$ cat config.mk
export PLATFORM = asap7
export DESIGN_NAME = gate_bist_ctrl_flat
export DESIGN_NICKNAME = d
export VERILOG_FILES = /design/src/rtl/gate_bist_pkg.sv /design/src/rtl/gate_bist_ctrl_if.sv /design/src/rtl/gate_ref_model.sv /design/src/rtl/gate_bist_ctrl.sv /design/src/flat_wrapper.sv
export SDC_FILE = /design/constraint.sdc
export NUM_CORES = 1
export LEC_CHECK = 0
export ABC_CLOCK_PERIOD_IN_PS = 290
export BUFFER_PORTS_ARGS = -buffer_cell BUFx4_ASAP7_75t_R
export CAP_MARGIN = 25
export CORE_ASPECT_RATIO = 0.9
export CORE_MARGIN = 1.5
export CORE_UTILIZATION = 56
export CORNER = BC
export CTS_CLUSTER_DIAMETER = 40
export CTS_CLUSTER_SIZE = 16
export DETAILED_ROUTE_END_ITERATION = 7
export PLACE_DENSITY = 0.86
export SLEW_MARGIN = 20
export SYNTH_ARGS = -nofsm -noshare
export SYNTH_HDL_FRONTEND = slang
export SYNTH_HIERARCHICAL = 1
export SYNTH_MINIMUM_KEEP_SIZE = 0
export SYNTH_SLANG_ARGS = --single-unit
export TNS_END_PERCENT = 20
$ cat constraint.sdc
# times in ps, capacitances in fF
create_clock -name clk -period 290 [get_ports clk]
set_input_delay 43.5 -clock clk [delete_from_list [all_inputs] [get_ports clk]]
set_output_delay 43.5 -clock clk [all_outputs]
set_load 1 [all_outputs]
$ cat src/rtl/gate_bist_pkg.sv
// Shared definitions for the gate BIST sequencer: op encodings, FSM states and golden model.
package gate_bist_pkg;

  localparam logic [2:0] OP_AND  = 3'd0;
  localparam logic [2:0] OP_OR   = 3'd1;
  localparam logic [2:0] OP_NAND = 3'd2;
  localparam logic [2:0] OP_NOR  = 3'd3;
  localparam logic [2:0] OP_XOR  = 3'd4;
  localparam logic [2:0] OP_XNOR = 3'd5;
  localparam logic [2:0] OP_LAST = 3'd5;

  typedef enum logic [1:0] {
    ST_IDLE,
    ST_SETTLE,
    ST_CHECK,
    ST_DONE
  } state_t;

  // Only the low n bits of vec take part in the reduction.
  function automatic logic expected_y(input logic [2:0] op, input logic [7:0] vec, input int n);
    logic a;
    logic o;
    logic x;
    logic y;
    a = 1'b1;
    o = 1'b0;
    x = 1'b0;
    for (int i = 0; i < 8; i++) begin
      if (i < n) begin
        a = a & vec[i];
        o = o | vec[i];
        x = x ^ vec[i];
      end
    end
    case (op)
      OP_AND:  y = a;
      OP_OR:   y = o;
      OP_NAND: y = ~a;
      OP_NOR:  y = ~o;
      OP_XOR:  y = x;
      OP_XNOR: y = ~x;
      default: y = 1'b0;
    endcase
    return y;
  endfunction

endpackage

$ cat src/rtl/gate_bist_ctrl_if.sv
// Stimulus, sample and result signals between the BIST controller and its environment.
interface gate_bist_ctrl_if #(parameter int N_IN = 2);
  logic            start;
  logic [2:0]      op;
  logic [N_IN-1:0] dut_in;
  logic            dut_y;
  logic            busy;
  logic            done;
  logic            pass;
  logic [N_IN:0]   err_cnt;
  logic [N_IN-1:0] first_fail;

  modport master (
    output start, op, dut_y,
    input  dut_in, busy, done, pass, err_cnt, first_fail
  );

  modport slave (
    input  start, op, dut_y,
    output dut_in, busy, done, pass, err_cnt, first_fail
  );
endinterface

$ cat src/rtl/gate_ref_model.sv
// Combinational golden model of the basic N-input gate family; reusable by gate testbenches.
module gate_ref_model
  import gate_bist_pkg::*;
#(
  parameter int N_IN = 2
) (
  input  logic [2:0]      op,
  input  logic [N_IN-1:0] vec,
  output logic            exp_y
);

  assign exp_y = expected_y(op, 8'(vec), N_IN);

endmodule

$ cat src/rtl/gate_bist_ctrl.sv
// Exhaustive-sweep BIST sequencer for an N-input gate; done 2^N_IN*(SETTLE+1)+1 cycles after start.
// GATE_BIST_STOP_ON_FAIL_EN ends the sweep at the first mismatching vector.
module gate_bist_ctrl
  import gate_bist_pkg::*;
#(
  parameter int N_IN   = 2,
  parameter int SETTLE = 2
) (
  input  logic          clk,
  input  logic          rst_n,
  gate_bist_ctrl_if.slave bus
);

  localparam int CW = $clog2(SETTLE + 1);

  state_t          state, state_n;
  logic [N_IN-1:0] vec, vec_n;
  logic [CW-1:0]   cnt, cnt_n;
  logic [2:0]      op_q, op_q_n;
  logic [N_IN:0]   err, err_n;
  logic [N_IN-1:0] ff, ff_n;
  logic            pass_q, pass_n;
  logic            exp_y;
  logic            mismatch;
  logic            stop_now;

  gate_ref_model #(.N_IN(N_IN)) u_ref (
    .op    (op_q),
    .vec   (vec),
    .exp_y (exp_y)
  );

  assign mismatch = (bus.dut_y != exp_y);

`ifdef GATE_BIST_STOP_ON_FAIL_EN
  assign stop_now = mismatch;
`else
  assign stop_now = 1'b0;
`endif

  always_ff @(posedge clk or negedge rst_n) begin
    if (!rst_n) begin
      state  <= ST_IDLE;
      vec    <= '0;
      cnt    <= '0;
      op_q   <= '0;
      err    <= '0;
      ff     <= '0;
      pass_q <= 1'b0;
    end else begin
      state  <= state_n;
      vec    <= vec_n;
      cnt    <= cnt_n;
      op_q   <= op_q_n;
      err    <= err_n;
      ff     <= ff_n;
      pass_q <= pass_n;
    end
  end

  always_comb begin
    state_n = state;
    vec_n   = vec;
    cnt_n   = cnt;
    op_q_n  = op_q;
    err_n   = err;
    ff_n    = ff;
    pass_n  = pass_q;
    case (state)
      ST_IDLE: begin
        if (bus.start) begin
          op_q_n = bus.op;
          vec_n  = '0;
          cnt_n  = '0;
          err_n  = '0;
          ff_n   = '0;
          pass_n = 1'b0;
          state_n = (bus.op <= OP_LAST) ? ST_SETTLE : ST_DONE;
        end
      end
      ST_SETTLE: begin
        if (cnt == CW'(SETTLE - 1)) begin
          cnt_n   = '0;
          state_n = ST_CHECK;
        end else begin
          cnt_n = cnt + CW'(1);
        end
      end
      ST_CHECK: begin
        if (mismatch) begin
          err_n = err + (N_IN+1)'(1);
          if (err == '0) ff_n = vec;
        end
        // pass is settled on the way into DONE so it is valid alongside done.
        if ((&vec) || stop_now) begin
          pass_n  = !mismatch && (err == '0);
          state_n = ST_DONE;
        end else begin
          vec_n   = vec + N_IN'(1);
          state_n = ST_SETTLE;
        end
      end
      ST_DONE: state_n = ST_IDLE;
      default: state_n = ST_IDLE;
    endcase
  end

  assign bus.busy       = (state == ST_SETTLE) || (state == ST_CHECK);
  assign bus.done       = (state == ST_DONE);
  assign bus.dut_in     = bus.busy ? vec : '0;
  assign bus.pass       = pass_q;
  assign bus.err_cnt    = err;
  assign bus.first_fail = ff;

endmodule
$ cat src/flat_wrapper.sv
// flat-port wrapper written by rule: the top's interface ports become plain ports
module gate_bist_ctrl_flat import gate_bist_pkg::*;
#(
  parameter int N_IN   = 2,
  parameter int SETTLE = 2
)
  (clk, rst_n, bus_start, bus_op, bus_dut_y, bus_dut_in, bus_busy, bus_done, bus_pass, bus_err_cnt, bus_first_fail);
  gate_bist_ctrl_if #(.N_IN(N_IN)) bus_i ();
  input  logic clk;
  input  logic rst_n;
  input wire logic [$bits(bus_i.start)-1:0] bus_start;
  input wire logic [$bits(bus_i.op)-1:0] bus_op;
  input wire logic [$bits(bus_i.dut_y)-1:0] bus_dut_y;
  output wire logic [$bits(bus_i.dut_in)-1:0] bus_dut_in;
  output wire logic [$bits(bus_i.busy)-1:0] bus_busy;
  output wire logic [$bits(bus_i.done)-1:0] bus_done;
  output wire logic [$bits(bus_i.pass)-1:0] bus_pass;
  output wire logic [$bits(bus_i.err_cnt)-1:0] bus_err_cnt;
  output wire logic [$bits(bus_i.first_fail)-1:0] bus_first_fail;
  assign bus_i.start = bus_start;
  assign bus_i.op = bus_op;
  assign bus_i.dut_y = bus_dut_y;
  assign bus_dut_in = bus_i.dut_in;
  assign bus_busy = bus_i.busy;
  assign bus_done = bus_i.done;
  assign bus_pass = bus_i.pass;
  assign bus_err_cnt = bus_i.err_cnt;
  assign bus_first_fail = bus_i.first_fail;
  gate_bist_ctrl #(.N_IN(N_IN), .SETTLE(SETTLE)) u_core (.clk(clk), .rst_n(rst_n), .bus(bus_i));
endmodule
==> reports/results.ini, run 1 <==
[critical_path]
cp-end-kind=flop
critical_path_arrival_ps=265
required_ps=308
cp_max_fo=7
cp-start-kind=flop
critPathKind=flop to flop

[pwr]
power.switching_w=0.000236
p_leak_nw=7.96
intPower_w=0.000308
p_per_area_nw_per_um2=32000
switching_share_pct=43.4
max-vdd-ir-drop_mv=12.6
p_seq_share_pct=32.6
p_clk_share_pct=7.9
pwr-share-comb_pct=59.6

[place]
gp_congestion=0.507
place_hpwl_microns=207
dpl.cell_count=164
portBuffers=16

[clocking]
insertion_delay_ps=31
cts_hold_buf=0
cts_sinks=15
cts.clk_slew.worst_paths_ps=20
clock_path_buffers=2
ctsResizeCount=0
htree_levels=1
cts_tree=done
cts_buffers=3
clock-root-buffer=BUFx2
cts_setup_buffers=0

[synth]
synth_ff_type=DFFASRHQNx1
syn-instance-count=104
synth_cell_type_count=30
yosys_register_bits=15
synth_warnings=34
async_reset_ff_share_pct=100
synth_seq_area_share_pct=41.1
syn_area_sq_um=13.9
synth.avg_cell_area_sq_um=0.133

[flow_run]
max-cap-violations=0

[global_routing]
grtUsageTotal_pct=5.31
grt_pass1_vias=967
grt_max_degree=16
overflow=0
grt_pass1_wl_microns=442

[route]
first_pass_iters=4
dr.first_iter.drc_count=44
via_count=1008
drc_errors=0
antenna_left=0
drt-total-wl_microns=259
wire_per_inst_microns=1.54
routed_via_density=6.00

[timing]
period_share_pct=85.0
skew_ps=1.96
finalSetupViolCount=0
slew-limit-headroom_pct=68.6
finalHoldViolations=0
final_max_slew_viol_count=0
setup_tns_ps=0
layout_min_cycle_time_ps=247
worst_pin_slew_ps=101
max_freq_mhz=4060
rsz0062_at_grt=no

[layout]
seq_area_sq_um=5.69
most-common-layout-cells=16 x BUFx4, 15 x AO21x1, 15 x DFFASRHQNx1, 15 x TIEHIx1, 13 x INVx1
synthToLayoutAreaGrowth_pct=22.8
antenna_cells=0
final_cells=168
layout-drive-gt1-share_pct=28.4
fill_cells=133
multi_input_area_sq_um=6.82
mostFrequentLayoutCell=BUFx4
nets=142

[hold_path]
hold_path.class=input pin to async pin

[floorplan]
coreArea_sq_um=23.8
rows=17
start_util_pct=58.2
die_area_sq_um=63.6
ios=17
die_h_microns=7.72
die_x_microns=8.24

[run_status]
status=completed

## logic make-up after synthesis
family	count (synthesis)	share of synthesized area, %
DFF	15	41.1
and+or+nand+nor	31	20.5
xor gates and xnor gates	4	4.74
buffers and inverters	22	9.37
adders and majority gates	1	0.947
AOI/OAI and AO/OA	30	23.1
other	1	0.316
## flip-flops by register name (all words and copies together) (netlist names)
signal / count
u_core/bus.err_cnt: 3
u_core/op_q: 3
u_core/bus.first_fail: 2
u_core/cnt: 2
u_core/state: 2
u_core/vec: 2
u_core/bus.pass: 1
## worst paths after layout
| kind | start | to | slack, ps | cells past startpoint |
|---|---|---|---|---|
| max in group asynchronous | rst_n | u_core/state[1] | 265 | 1 |
| worst min-delay path | rst_n | u_core/bus.err_cnt[1] | 11 | 1 |
| worst max register to register | u_core/vec[1] | u_core/bus.first_fail[1] | 43 | 8 |
| min in group clk | bus_op[1] | u_core/op_q[1] | 29 | 2 |
| worst min register to register | u_core/bus.first_fail[0] | u_core/bus.first_fail[0] | 38 | 1 |
| worst max-delay path | u_core/vec[1] | u_core/bus.first_fail[1] | 43 | 8 |
## power by group through the flow
stage	Sequential, W	Combinational, W	Clock, W
after global placement	0.000178	0.000318	0
after CTS	0.000177	0.000325	0.0000430
after floorplan	0.000147	0.000293	0
after global routing	0.000181	0.000339	0.0000456
final	0.000177	0.000324	0.0000428
after detailed placement	0.000180	0.000324	0
## final cells by class
cell class	instances	share of cell area [%]
Multi-Input combinational cell	66	40.1
Tie cell	15	3.86
Clock buffer	4	1.71
Tap cell	34	5.83
Sequential cell	15	33.4
Inverter	18	5.48
Timing Repair Buffer	16	9.60
## Yosys cell counts, types with 3 or more instances
cell         instances  area, sq um
NOR2x1              11        0.962
DFFASRHQNx1         15         5.69
NAND2x1              7        0.612
OR5x1                3        0.350
OR3x1                3        0.262
AND2x2               3        0.262
INVx1               13        0.569
OA211x2              3        0.350
AO21x1              15         1.31
OAI21x1              4        0.467
## worst max-delay path, cell delays in order, from the launching register on
cell and delay (ps):
DFFASRHQNx1 62, INVx1 26, XOR2x2 31, AO21x1 12, AO32x1 19, XNOR2x2 28, NAND2x1 12, OA211x2 33
OAI21x1 9
## through the flow
| stage | hold slack (ps) | cell area (sq um) | utilization (%) | setup WS, ps | total power (W) |
|---|---|---|---|---|---|
| 2_1_floorplan | 26.6 | 14.5 | - | 65.5 | 0.000441 |
| 3_3_place_gp | 38.1 | 16.7 | 70.3 | 51.9 | 0.000496 |
| 3_5_place_dp | 38.7 | 16.7 | 70.3 | 48.2 | 0.000504 |
| 4_1_cts | 12.1 | 17.0 | 71.5 | 45.4 | 0.000545 |
| 5_1_grt | 10.4 | 17.0 | 71.5 | 37.1 | 0.000565 |
| 6_report | 11.1 | 17.0 | 71.5 | 43.5 | 0.000544 |
## per-layer routing
metal,wire [microns],vias to the layer above,GRT usage [%]
M1,-,389,-
M2,89,541,11.5
M3,136,61,11.2
M4,23,17,1.61
M5,9,0,1.40
M6,0,0,0
M7,0,-,0
Note: power is estimated with default switching activity, not from simulation.
==> run 2: changes to the inputs <==
--- a/config.mk
+++ b/config.mk
@@ -5,17 +5,17 @@
 export SDC_FILE = /design/constraint.sdc
 export NUM_CORES = 1
 export LEC_CHECK = 0
-export ABC_CLOCK_PERIOD_IN_PS = 290
+export ABC_CLOCK_PERIOD_IN_PS = 305
 export BUFFER_PORTS_ARGS = -buffer_cell BUFx4_ASAP7_75t_R
 export CAP_MARGIN = 25
 export CORE_ASPECT_RATIO = 0.9
-export CORE_MARGIN = 1.5
-export CORE_UTILIZATION = 56
+export CORE_MARGIN = 0.5
+export CORE_UTILIZATION = 60
 export CORNER = BC
 export CTS_CLUSTER_DIAMETER = 40
 export CTS_CLUSTER_SIZE = 16
 export DETAILED_ROUTE_END_ITERATION = 7
-export PLACE_DENSITY = 0.86
+export PLACE_DENSITY = 0.91
 export SLEW_MARGIN = 20
 export SYNTH_ARGS = -nofsm -noshare
 export SYNTH_HDL_FRONTEND = slang
==> constraint.sdc (replaced) <==
# times in ps, capacitances in fF
create_clock -name clk -period 305 [get_ports clk]
set_input_delay 45.75 -clock clk [delete_from_list [all_inputs] [get_ports clk]]
set_output_delay 45.75 -clock clk [all_outputs]
set_load 1 [all_outputs]
==> run 2 against run 1 <==
Effect of this change: routed wire length decreased by 10%; via count increased by 0.40%; non-clock buffer count unchanged; sequential cell count unchanged; cell count decreased by 1.2%; critical path depth unchanged; first-iteration DRC count decreased by 55%; hold slack improved by 2.4 ps; sequential power decreased by 5%; cell area decreased by 0.34%; critical path type unchanged; highest routed layer unchanged.
==> reports/results.ini, run 2 (synthesis gave the netlist of run 1 again) <==
[critical_path]
critical_path_arrival_ps=267  ; was 265 ps
r2r_end=u_core/bus.first_fail[1]  ; unchanged
reg2reg_from=u_core/vec[1]  ; unchanged
cp-start-kind=flop  ; unchanged
cp_max_fo=7  ; unchanged
critPathKind=flop to flop  ; unchanged
reg2reg_slack_ps=57  ; was 43 ps
r2r_cells=8  ; unchanged
cp-end-kind=flop  ; unchanged
required_ps=324  ; was 308 ps

[clocking]
cts_sinks=15  ; unchanged
insertion_delay_ps=32  ; was 31 ps
cts.clk_slew.worst_paths_ps=20  ; about the same
cts_tree=done  ; unchanged
cts_buffers=3  ; unchanged
clock_path_buffers=2  ; unchanged
clock-root-buffer=BUFx2  ; unchanged
htree_levels=1  ; unchanged
cts_setup_buffers=0  ; unchanged
ctsResizeCount=0  ; unchanged
cts_hold_buf=0  ; unchanged

[timing]
finalSetupViolCount=0  ; unchanged
final_max_slew_viol_count=0  ; unchanged
slew-limit-headroom_pct=68.5  ; was 68.6%
finalHoldViolations=0  ; unchanged
setup_tns_ps=0  ; unchanged
setup_ws_ps=57.3  ; was 43.5 ps
layout_min_cycle_time_ps=248  ; was 247 ps
worst_pin_slew_ps=101  ; about the same
skew_ps=2.50  ; was 1.96 ps
max_freq_mhz=4040  ; was 4060 MHz
rsz0062_at_grt=no  ; unchanged
period_share_pct=81.2  ; was 85.0%

[floorplan]
start_util_pct=63.8  ; was 58.2%
die_area_sq_um=33.7  ; was 63.6 sq um
coreArea_sq_um=21.7  ; was 23.8 sq um
die_x_microns=6.06  ; was 8.24 microns
rows=16  ; was 17
die_h_microns=5.56  ; was 7.72 microns
ios=17  ; unchanged

[route]
dr.first_iter.drc_count=20  ; was 44
drt-total-wl_microns=233  ; was 259 microns
route.layer.m2.wl_microns=81  ; was 89 microns
drc_errors=0  ; unchanged
route.m3.wl_microns=127  ; was 136 microns
first_pass_iters=2  ; was 4
antenna_left=0  ; unchanged
routed_via_density=6.10  ; was 6.00
wl_m4_microns=17  ; was 23 microns
via_count=1012  ; was 1008
wire_per_inst_microns=1.40  ; was 1.54 microns

[layout]
seq_area_sq_um=5.69  ; unchanged
multi_input_area_sq_um=6.82  ; unchanged
synthToLayoutAreaGrowth_pct=22.4  ; was 22.8%
nets=142  ; unchanged
most-common-layout-cells=16 x BUFx4, 15 x AO21x1, 15 x DFFASRHQNx1, 15 x TIEHIx1, 13 x INVx1  ; unchanged
mostFrequentLayoutCell=BUFx4  ; unchanged
fill_cells=111  ; was 133
antenna_cells=0  ; unchanged
layout-drive-gt1-share_pct=28.4  ; unchanged

[hold_path]
hold_path.class=input pin to async pin  ; unchanged

[place]
gp_congestion=0.545  ; was 0.507
pre_cts_slack_ps=61.6  ; was 48.2 ps
portBuffers=16  ; unchanged
place_hpwl_microns=185  ; was 207 microns

[run_status]
status=completed  ; unchanged

[pwr]
p_leak_nw=7.96  ; unchanged
p_per_area_nw_per_um2=30600  ; was 32000 nW/um^2
max-vdd-ir-drop_mv=12.5  ; was 12.6 mV

[flow_run]
max-cap-violations=0  ; unchanged

[global_routing]
grt_max_degree=16  ; unchanged
grt_pass1_vias=865  ; was 967
overflow=0  ; unchanged
grt_pass1_wl_microns=381  ; was 442 microns
grtUsageTotal_pct=9.40  ; was 5.31%

-- run 2: cell counts in the layout (fill, tap and decap cells not counted) --
No cell type changed its count.
-- run 2: area by class of cell --
class | count | share of cell area (%)
clock buffer | 4 | 1.72
inverter | 18 | 5.50
multi-input combinational | 66 | 40.2
sequential | 15 | 33.5
tap | 32 | 5.50
tie | 15 | 3.87
timing repair buffer | 16 | 9.63
-- run 2: critical path, stage by stage, from the launching register on --
cell and delay, ps:
DFFASRHQNx1 61, INVx1 27, XOR2x2 31, AO21x1 14, AO32x1 19, XNOR2x2 27, NAND2x1 12, OA211x2 32
OAI21x1 9
-- run 2: per-layer routing --
layer,global-route usage (%),part of all wire [%],vias to the layer above
M6,0,0,0
M3,20.5,55,67
M7,0,0,-
M4,1.57,7.3,12
M1,-,-,389
M5,2.50,2.6,0
M2,21.3,35,544
-- run 2: power by group --
part / internal (W) / switching (W)
clock: 0.0000175 / 0.0000240
sequential: 0.000108 / 0.0000603
combinational: 0.000168 / 0.000141
total: 0.000293 / 0.000225
-- run 2: stage by stage --
stage                     cells  util (%)  power [W]  hold slack (ps)  cell area [sq um]
after floorplan             118         -   0.000419             28.8               14.5
after global placement      162      76.8   0.000469             38.2               16.7
after detailed placement    162      76.8   0.000477             39.0               16.7
after CTS                   166      78.2   0.000517             13.8               17.0
after global routing        166      78.2   0.000534             12.5               17.0
final                       166      78.2   0.000518             13.5               17.0
-- run 2: worst max path at each step --
stage                             start                  endpoint  slack [ps]  cells after the start
after global placement    u_core/vec[1]  u_core/bus.first_fail[0]          67                      8
final                     u_core/vec[1]  u_core/bus.first_fail[1]          57                      8
after floorplan           u_core/vec[1]  u_core/bus.first_fail[0]          80                      9
after detailed placement  u_core/vec[1]  u_core/bus.first_fail[1]          62                      8
after CTS                 u_core/vec[1]  u_core/bus.first_fail[1]          59                      8
after global routing      u_core/vec[1]  u_core/bus.first_fail[1]          52                      8
==> run 3: changes to the inputs <==
--- a/config.mk
+++ b/config.mk
@@ -5,17 +5,17 @@
 export SDC_FILE = /design/constraint.sdc
 export NUM_CORES = 1
 export LEC_CHECK = 0
-export ABC_CLOCK_PERIOD_IN_PS = 305
+export ABC_CLOCK_PERIOD_IN_PS = 230
 export BUFFER_PORTS_ARGS = -buffer_cell BUFx4_ASAP7_75t_R
 export CAP_MARGIN = 25
 export CORE_ASPECT_RATIO = 0.9
 export CORE_MARGIN = 0.5
-export CORE_UTILIZATION = 60
+export CORE_UTILIZATION = 56
 export CORNER = BC
 export CTS_CLUSTER_DIAMETER = 40
 export CTS_CLUSTER_SIZE = 16
 export DETAILED_ROUTE_END_ITERATION = 7
-export PLACE_DENSITY = 0.91
+export PLACE_DENSITY = 0.86
 export SLEW_MARGIN = 20
 export SYNTH_ARGS = -nofsm -noshare
 export SYNTH_HDL_FRONTEND = slang
==> constraint.sdc (replaced) <==
# times in ps, capacitances in fF
create_clock -name clk -period 230 [get_ports clk]
set_input_delay 34.5 -clock clk [delete_from_list [all_inputs] [get_ports clk]]
set_output_delay 34.5 -clock clk [all_outputs]
set_load 1 [all_outputs]
==> run 3 against run 2 <==
Effect of this change: cell area is 1.9% higher; non-clock buffer count is 3 higher; sequential power is 22% higher; clock skew is 0.49 ps lower; clock power is 30% higher; sequential share of layout area is 0.62 points lower; worst setup slack worse by 48 ps; combinational power is 42% higher; utilization is 5.5 points lower; sequential cell count stayed put; largest cell class unchanged.
==> reports/results.ini, run 3 (synthesis gave the netlist of run 1 again) <==
[timing]
worst_pin_slew_ps=91.0  ; was 101 ps
finalHoldViolations=0  ; unchanged
rsz0062_at_grt=no  ; unchanged
period_share_pct=95.9  ; was 81.2%
slew-limit-headroom_pct=71.6  ; was 68.5%
timing.hold.ws_ps=2.94  ; was 13.5 ps
layout_min_cycle_time_ps=221  ; was 248 ps
final_max_slew_viol_count=0  ; unchanged
setup_tns_ps=0  ; unchanged
finalSetupViolCount=0  ; unchanged
skew_ps=2.01  ; was 2.50 ps
max_freq_mhz=4530  ; was 4040 MHz

[route]
route.layer.m2.wl_microns=87  ; was 81 microns
route.m3.wl_microns=116  ; was 127 microns
antenna_left=0  ; unchanged
dr.first_iter.drc_count=16  ; was 20
wire_per_inst_microns=1.35  ; was 1.40 microns
via_count=1012  ; unchanged
wl_m4_microns=18  ; was 17 microns
routed_via_density=5.92  ; was 6.10
drt-total-wl_microns=230  ; was 233 microns
drc_errors=0  ; unchanged
first_pass_iters=2  ; unchanged

[layout]
layout-drive-gt1-share_pct=29.9  ; was 28.4%
final_cells=171  ; was 166
nets=145  ; was 142
mostFrequentLayoutCell=BUFx4  ; unchanged
seq_area_sq_um=5.69  ; unchanged
antenna_cells=0  ; unchanged
synthToLayoutAreaGrowth_pct=24.7  ; was 22.4%
fill_cells=141  ; was 111
most-common-layout-cells=16 x BUFx4, 15 x AO21x1, 15 x DFFASRHQNx1, 15 x TIEHIx1, 13 x INVx1  ; unchanged
multi_input_area_sq_um=6.82  ; unchanged

[clocking]
clock-root-buffer=BUFx2  ; unchanged
htree_levels=1  ; unchanged
cts_hold_buf=0  ; unchanged
cts_setup_buffers=0  ; unchanged
cts_sinks=15  ; unchanged
clock_path_buffers=2  ; unchanged
insertion_delay_ps=31  ; was 32 ps
cts.clk_slew.worst_paths_ps=19  ; was 20 ps
ctsResizeCount=0  ; unchanged
cts_tree=done  ; unchanged
cts_buffers=3  ; unchanged

[hold_path]
hold_path.class=input pin to async pin  ; unchanged

[pwr]
p_per_area_nw_per_um2=40300  ; was 30600 nW/um^2
p_leak_nw=8.19  ; was 7.96 nW
max-vdd-ir-drop_mv=15.1  ; was 12.5 mV

[global_routing]
grt_pass1_vias=977  ; was 865
grt_max_degree=16  ; unchanged
grtUsageTotal_pct=9.09  ; was 9.40%
grt_pass1_wl_microns=401  ; was 381 microns
overflow=0  ; unchanged

[floorplan]
rows=17  ; was 16
die_area_sq_um=35.7  ; was 33.7 sq um
start_util_pct=58.2  ; was 63.8%
coreArea_sq_um=23.8  ; was 21.7 sq um
ios=17  ; unchanged
die_x_microns=6.24  ; was 6.06 microns
die_h_microns=5.72  ; was 5.56 microns

[flow_run]
max-cap-violations=0  ; unchanged

[critical_path]
crit_chain=INVx1, XOR2x2, AO21x1, AO32x1, XNOR2x2, NAND2x1, OA211x2, OAI21x1  ; unchanged
cpMaxStageDelayCell=DFFASRHQNx1  ; unchanged
critPathKind=flop to flop  ; unchanged
r2r_cells=8  ; unchanged
critical_path_arrival_ps=239  ; was 267 ps
cp-start-kind=flop  ; unchanged
required_ps=248  ; was 324 ps
reg2reg_from=u_core/vec[1]  ; unchanged
slowest_delay_ps=45  ; was 61 ps
reg2reg_slack_ps=9  ; was 57 ps
cp_max_fo=7  ; unchanged
r2r_end=u_core/bus.first_fail[1]  ; unchanged
cp-end-kind=flop  ; unchanged

[place]
place_hpwl_microns=179  ; was 185 microns
gp_congestion=0.524  ; was 0.545
dpl.cell_count=167  ; was 162
portBuffers=16  ; unchanged

[run_status]
status=completed  ; unchanged

==> run 3: changes by cell type in the layout (fill, tap and decap cells not counted), sizes merged <==
cell,delta
BUF,+3
==> run 3: how the worst max path moves through the flow <==
stage                   from                  endpoint
2_1_floorplan  u_core/vec[1]  u_core/bus.first_fail[0]
3_3_place_gp   u_core/vec[1]  u_core/bus.first_fail[0]
3_5_place_dp   u_core/vec[1]  u_core/bus.first_fail[0]
4_1_cts        u_core/vec[1]  u_core/bus.first_fail[0]
5_1_grt        u_core/vec[1]  u_core/bus.first_fail[0]
6_report       u_core/vec[1]  u_core/bus.first_fail[1]
==> run 3: final cells by class <==
cell class	count	area share, %
timing repair buffer	19	11.0
tap	34	5.74
multi-input combinational	66	39.5
clock buffer	4	1.69
inverter	18	5.40
tie	15	3.80
sequential	15	32.9
==> run 3: power breakdown <==
| group | total [W] | switching, W | internal, W |
|---|---|---|---|
| logic | 0.000437 | 0.000204 | 0.000233 |
| clock network | 0.0000539 | 0.0000307 | 0.0000232 |
| registers | 0.000205 | 0.0000617 | 0.000143 |
==> run 3: metrics by stage <==
step / cell area (sq um) / setup slack (ps) / total power, W / util (%)
global route: 17.3 / 3.04 / 0.000721 / 72.6
CTS: 17.3 / 9.85 / 0.000696 / 72.6
floorplan: 14.5 / 5.47 / 0.000555 / -
global placement: 17.0 / 16.1 / 0.000635 / 71.4
detailed placement: 17.0 / 13.2 / 0.000643 / 71.4
finish: 17.3 / 9.49 / 0.000696 / 72.6
==> run 3: routing by layer <==
layer / track usage [%] / vias to the layer above / part of all wire [%]
M7: 0 / - / 0
M6: 0 / 0 / 0
M5: 3.46 / 0 / 3.5
M4: 2.53 / 16 / 7.8
M3: 16.5 / 66 / 50
M2: 22.9 / 535 / 38
M1: - / 395 / -
==> run 3: critical path: cells and delay by family, from the launching register on <==
family                 cells  cell delay [ps]
buffers and inverters      1               19
AO/OA/AOI/OAI              4               73
flip-flops                 1               45
XOR/XNOR                   2               57
AND/OR/NAND/NOR            1               12
